### config.mk
export PLATFORM = asap7
export DESIGN_NAME = mem_port_arbiter
export DESIGN_NICKNAME = d
export VERILOG_FILES = /design/src/rtl/mem_port_arbiter.sv
export SDC_FILE = /design/constraint.sdc
export NUM_CORES = 1
export LEC_CHECK = 0
export ABC_AREA = 1
export BUFFER_PORTS_ARGS = -buffer_cell BUFx2_ASAP7_75t_R
export CELL_PAD_IN_SITES_DETAIL_PLACEMENT = 0
export CELL_PAD_IN_SITES_GLOBAL_PLACEMENT = 1
export CORE_MARGIN = 3
export CORE_UTILIZATION = 25
export CORNER = TC
export DETAILED_ROUTE_END_ITERATION = 7
export GPL_ROUTABILITY_DRIVEN = 0
export PLACE_DENSITY = 0.95
export SLEW_MARGIN = 25
export SYNTH_ARGS = -nofsm -noshare
export SYNTH_HDL_FRONTEND = slang
export SYNTH_SLANG_ARGS = --single-unit
export TNS_END_PERCENT = 1
### constraint.sdc
# times in ps, capacitances in fF
create_clock -name clk -period 740 [get_ports clk]
set_input_delay 37 -clock clk [delete_from_list [all_inputs] [get_ports clk]]
set_output_delay 37 -clock clk [all_outputs]
set_load 2 [all_outputs]
### src/rtl/mem_port_arbiter.sv
// Round-robin arbiter sharing one memory port between the data-cache controller
// and the instruction refill path, with a lock hint and a watchdog abort.
module mem_port_arbiter #(
    parameter int ADDR_WIDTH = 32,
    parameter int DATA_WIDTH = 32,
    parameter int TIMEOUT    = 64
) (
    input  logic                  clk,
    input  logic                  rst_n,
    input  logic                  d_req,
    input  logic                  d_we,
    input  logic                  d_lock,
    input  logic [2:0]            d_mode,
    input  logic [ADDR_WIDTH-1:0] d_addr,
    input  logic [DATA_WIDTH-1:0] d_wdata,
    output logic [DATA_WIDTH-1:0] d_rdata,
    output logic                  d_ready,
    input  logic                  i_req,
    input  logic [ADDR_WIDTH-1:0] i_addr,
    output logic [DATA_WIDTH-1:0] i_rdata,
    output logic                  i_ready,
    output logic [ADDR_WIDTH-1:0] mem_addr,
    output logic [DATA_WIDTH-1:0] mem_wdata,
    output logic [2:0]            mem_ctrl,
    output logic                  mem_we,
    output logic                  mem_re,
    input  logic [DATA_WIDTH-1:0] mem_rdata,
    input  logic                  mem_ready,
    output logic                  busy,
    output logic                  owner,
    output logic                  timeout_err
);

    localparam logic [2:0] I_MODE = 3'b010;

    typedef enum logic [1:0] {
        IDLE,
        GRANT_D,
        GRANT_I
    } state_t;

    state_t     state;
    state_t     state_nxt;
    logic       last;       // 0 = D served last, 1 = I served last
    logic       lock_d;
    logic [7:0] wd_cnt;
    logic       granted;
    logic       expire;
    logic       done;

    assign granted = (state != IDLE);
    // A mem_ready arriving in the expiry cycle is a normal completion.
    assign expire  = granted && !mem_ready && (wd_cnt == 8'(TIMEOUT));
    assign done    = granted && (mem_ready || expire);

    // NOTE: every output of a combinational block gets a default first, so no latch is inferred.
    always_comb begin
        state_nxt = state;
        case (state)
            IDLE: begin
                if (d_req && (!i_req || lock_d || last))
                    state_nxt = GRANT_D;
                else if (i_req)
                    state_nxt = GRANT_I;
            end
            GRANT_D, GRANT_I: begin
                if (done)
                    state_nxt = IDLE;
            end
            default: state_nxt = IDLE;
        endcase
    end

    always_comb begin
        mem_addr  = '0;
        mem_wdata = '0;
        mem_ctrl  = '0;
        mem_we    = 1'b0;
        mem_re    = 1'b0;
        d_ready   = 1'b0;
        d_rdata   = '0;
        i_ready   = 1'b0;
        i_rdata   = '0;
        case (state)
            GRANT_D: begin
                mem_addr  = d_addr;
                mem_wdata = d_wdata;
                mem_ctrl  = d_mode;
                mem_we    = d_we;
                mem_re    = !d_we;
                d_ready   = done;
                if (mem_ready)
                    d_rdata = mem_rdata;
            end
            GRANT_I: begin
                mem_addr = i_addr;
                mem_ctrl = I_MODE;
                mem_re   = 1'b1;
                i_ready  = done;
                if (mem_ready)
                    i_rdata = mem_rdata;
            end
            default: ;
        endcase
    end

    assign busy  = granted;
    assign owner = (state == GRANT_I);

    // NOTE: state registers use non-blocking assignments so every flop samples pre-edge values.
    always_ff @(posedge clk or negedge rst_n) begin
        if (!rst_n) begin
            state       <= IDLE;
            last        <= 1'b1;
            lock_d      <= 1'b0;
            wd_cnt      <= '0;
            timeout_err <= 1'b0;
        end else begin
            state <= state_nxt;
            if (state == IDLE) begin
                // A lock survives only one IDLE cycle, whether or not D uses it.
                wd_cnt <= '0;
                lock_d <= 1'b0;
            end else if (done) begin
                last <= (state == GRANT_I);
                if (state == GRANT_D)
                    lock_d <= d_lock;
            end else begin
                wd_cnt <= wd_cnt + 8'd1;
            end
            if (expire)
                timeout_err <= 1'b1;
        end
    end

endmodule

# Word-level counts from Yosys, hierarchy flattened
# Index checks and enable logic that the tools add are counted.
# word_totals
regBits,13
in_bits,138
out_inout_bits,138
# classes
addsub,1
eq_ne,6
muxes,19
bitwise,1
reduce_logical,18
# ops
op,count
2-to-1 mux 32 bit,4
case mux 32 bit (2 select lines),1
2-to-1 mux 8 bit,2
"adder 8 x 1 -> 8 bit, second input constant",1
"== test 8 x 7 -> 1 bit, second input constant",1
2-to-1 mux 1 bit,6
2-to-1 mux 2 bit,3
case mux 3 bit (2 select lines),1
AND reduction 2 bit,3
nonzero test 2 bit,3
logical AND 1 bit,4
case mux 2 bit (2 select lines),1
zero test 1 bit,3
logical OR 1 bit,3
"!= test 3 bit, second input constant",1
"== test 2 x 1 -> 1 bit, second input constant",1
"== test 2 bit, second input constant",1
zero test 2 bit,1
"!= test 2 x 1 -> 1 bit, second input constant",1
"!= test 2 bit, second input constant",1
case mux 1 bit (2 select lines),1
OR reduction 2 bit,1
NOT 1 bit,1

# Longest topological paths before layout
# logic_depth
depth_word,7
mapped_depth,8
ltp_nobuf,6

# Worst setup path after synthesis
# No wires, ideal clock.
# synth_timing
path_kind,register -> output
start,reg state[1]
end,out mem_addr[0]
arrival_ps,233.6
t_required_ps,703.0
setup_slack_ps,469.4
stages_incl_launch_ff,6
n_path_buf,2
path_cell_list,DFFASRHQNx1 INVx1 NOR2x1 BUFx2 BUFx2 AO22x1
# synth_between
elab_chain_len,2
elab_cells_between_ends,3
cone_classes,eq/ne (2); mux (1)
# synth_rtl
item,line_no,rtl
from (decl),42,state_t state;
from (signal assigned),119,state <= state_nxt;
== test 2 bit / == test 2 x 1 -> 1 bit (equally long branches),84,case (state)
case mux 32 bit (2 select lines) *,84,
to (decl),22,"output logic [ADDR_WIDTH-1:0] mem_addr,"
# Every way passes the cells marked *; elsewhere a longest branch is shown, timed or not.

# Worst setup path in the final report
# layout_timing
start,reg state[0]
end,out mem_addr[28]
# Same word-level chain as after synthesis.

==> impl_metrics.csv <==
group,metric,value,unit
run_status,outcome,"finished, final reports clean",
global_routing,gr-usage-all-layers,6.89,%
min_path,hold_class,"in2async",
worst_setup_path,r2r_slack,406,ps
sta,setup_violations,0,
worst_setup_path,crit_end,"mem_addr[28]",
sta,skew,1.82,ps
power,peakVddDrop,2740,uV
sta,hold_viol,0,
worst_setup_path,start_kind,"flip-flop",
flow_run,maxCapViolCount,0,
synth,async_flop_share,100,%
floorplan,die-area,285,um^2
worst_setup_path,end_kind,"primary output",
routing,vias,3914,
place,numPortBuffers,275,
synth,synth_cell_types,26,
sta,timing.setup.tns,0,ps
synth,synth.yosys.seq_area_share,16.6,%
routing,dr.pass1.iters,3,
synth,ys_dominant_reg_cell,"DFFASRHQNx1",
global_routing,gr-total-overflow,0,
routing,viasPerCell,6.34,
synth,avgSynthCellArea,0.108,um^2
routing,wire_per_inst,2.88,um
synth,yosysTopAreaCellShare,29.8,%
synth,syn_inst,273,
cells_and_area,multi_input_area,21.0,um^2
sta,fin_crit,435,ps
cells_and_area,n_antenna_cell,0,
cells_and_area,ff_latch_area,4.93,um^2
worst_setup_path,r2r-end,"last",
sta,maxSlewViolCount,0,
sta,timing.hold.ws,4.79,ps
power,pwr_density_cell,5690,nW/um^2
global_routing,grt_pass1_vias,3625,
power,p_leak,47.0,nW
cells_and_area,n_fill_cell,566,
clocking,clk_pin_slew_worst_paths,17,ps
place,dp_slack,335,ps
clocking,clk_latency,49,ps
floorplan,ioPinCount,276,
worst_setup_path,ff2ff_path_depth,6,
routing,drt_iter0_drc,109,
cells_and_area,syn_to_final_growth,73.9,%
place,dp_hpwl,1.57,mm
routing,wirelength,1.78,mm
clocking,clock_path_buffers,2,
clocking,cts_max_level,1,
cells_and_area,nNetsFinal,678,
clocking,cts.repair.resized,0,
clocking,cts_buffers,3,
sta,fmax,2.30,GHz
cells_and_area,drive_gt1_share,57.7,%
floorplan,die_h,16.9,um
cells_and_area,final_cell_mix,"BUFx2, AND3x1, AO22x1, INVx1, NOR2x1",
cells_and_area,final_common_cell,"BUFx2",
routing,drc_errors,0,
sta,rsz0062_at_grt,"false",
worst_setup_path,path_max_fanout,37,
synth,ys_top_cells_by_area,"AND3x1, DFFASRHQNx1, AO22x1, BUFx2, NOR2x1",
worst_setup_path,critical_path_class,"reg2out",
worst_setup_path,reg2reg_from,"state[0]",
synth,synth_area,29.6,um^2
global_routing,grt_pass1_wl,2.40,mm
clocking,clockRootBuffer,"BUFx4",
routing,ant_nets,0,
floorplan,die_x,16.9,um
floorplan,rows,39,
sta,setup_ws,305,ps
sta,finalCritPeriodShare,58.8,%
worst_setup_path,crit_required,703,ps
synth,synth_top_area_cell,"AND3x1",
worst_setup_path,setup.worst_path.start,"state[0]",
sta,worst_pin_slew,169,ps
sta,relSlewSlack,47.2,%
synth,synth-seq-cells,13,
synth,yosys_warnings,1,
clocking,cts_sinks,13,
floorplan,start_util,25.9,%
global_routing,grt_max_degree,70,
worst_setup_path,arrival,398,ps
clocking,cts_tree,"built",
floorplan,fp.coreArea,114,um^2
==> area by class of cell <==
cell class / instances / share of cell area (%)
clock buffer: 4 / 0.736
sequential: 13 / 9.57
timing repair buffer: 282 / 41.5
multi-input combinational: 206 / 40.7
tie: 13 / 1.10
inverter: 21 / 1.93
tap: 78 / 4.42
==> cell families after synthesis <==
logic type | synth area share, %
XOR/XNOR | 0.542
buffers and inverters | 12.4
AO/OA/AOI/OAI | 24.4
flip-flops | 16.6
AND/OR/NAND/NOR | 45.9
other | 0.148
==> worst max-delay path, stage by stage (launching register included) <==
cell,delay (ps)
DFFASRHQNx1,83
INVx2,74
NOR2x2,46
BUFx16f,37
BUFx12f,27
AO22x1,35
BUFx2,24
==> repair_timing <==
item	CTS	global route
setup buffers	0	0
hold buffers	1	0
endpoints found under the hold margin	13	0
==> state kept, by name, summed over array words and instances, names as in the netlist <==
register	flops
last	1
timeout_err	1
lock_d	1
state	2
wd_cnt	8
==> Yosys cell counts (2+ instances only) <==
| cell | instances |
|---|---|
| BUFx3 | 3 |
| NOR2x2 | 3 |
| NOR3x1 | 2 |
| NAND2x1 | 8 |
| AND3x1 | 101 |
| AO21x1 | 5 |
| DFFASRHQNx1 | 13 |
| BUFx6f | 4 |
| NAND2x2 | 2 |
| OR3x1 | 3 |
| AO22x1 | 32 |
| OA21x2 | 3 |
| NOR2x1 | 15 |
| NAND3x1 | 3 |
| AO21x2 | 4 |
| INVx2 | 3 |
| AND2x2 | 6 |
| AOI21x1 | 5 |
| BUFx2 | 25 |
| OAI21x1 | 11 |
| INVx1 | 17 |
==> metal layers <==
layer / track usage, % / vias up / wire length [um]
M1: - / 1484 / -
M3: 11.4 / 351 / 656
M7: 0 / - / 0
M4: 5.77 / 166 / 334
M6: 0 / 0 / 0
M5: 6.72 / 0 / 310
M2: 10.9 / 1913 / 477
==> worst min-delay path by stage <==
| stage | cells after the start | to | from |
|---|---|---|---|
| after floorplan | 0 | last | rst_n |
| after global placement | 1 | wd_cnt[0] | rst_n |
| after detailed placement | 1 | wd_cnt[1] | rst_n |
| after CTS | 2 | wd_cnt[1] | rst_n |
| after global routing | 2 | wd_cnt[0] | rst_n |
| final | 2 | wd_cnt[0] | rst_n |
==> stage by stage <==
stage / total power [mW] / util, % / cell area [um^2] / instances
after CTS: 0.288 / 44.1 / 50.4 / 613
after detailed placement: 0.272 / 43.7 / 50.0 / 608
after global routing: 0.308 / 45.1 / 51.5 / 617
final: 0.293 / 45.1 / 51.5 / 617
after floorplan: 0.201 / - / 30.1 / 285
after global placement: 0.270 / 43.7 / 50.0 / 608
==> power breakdown <==
group          switching [mW]  internal, mW
registers             0.00901        0.0226
logic                   0.137         0.109
clock network         0.00672       0.00862
Note: power is estimated with default switching activity, not from simulation.
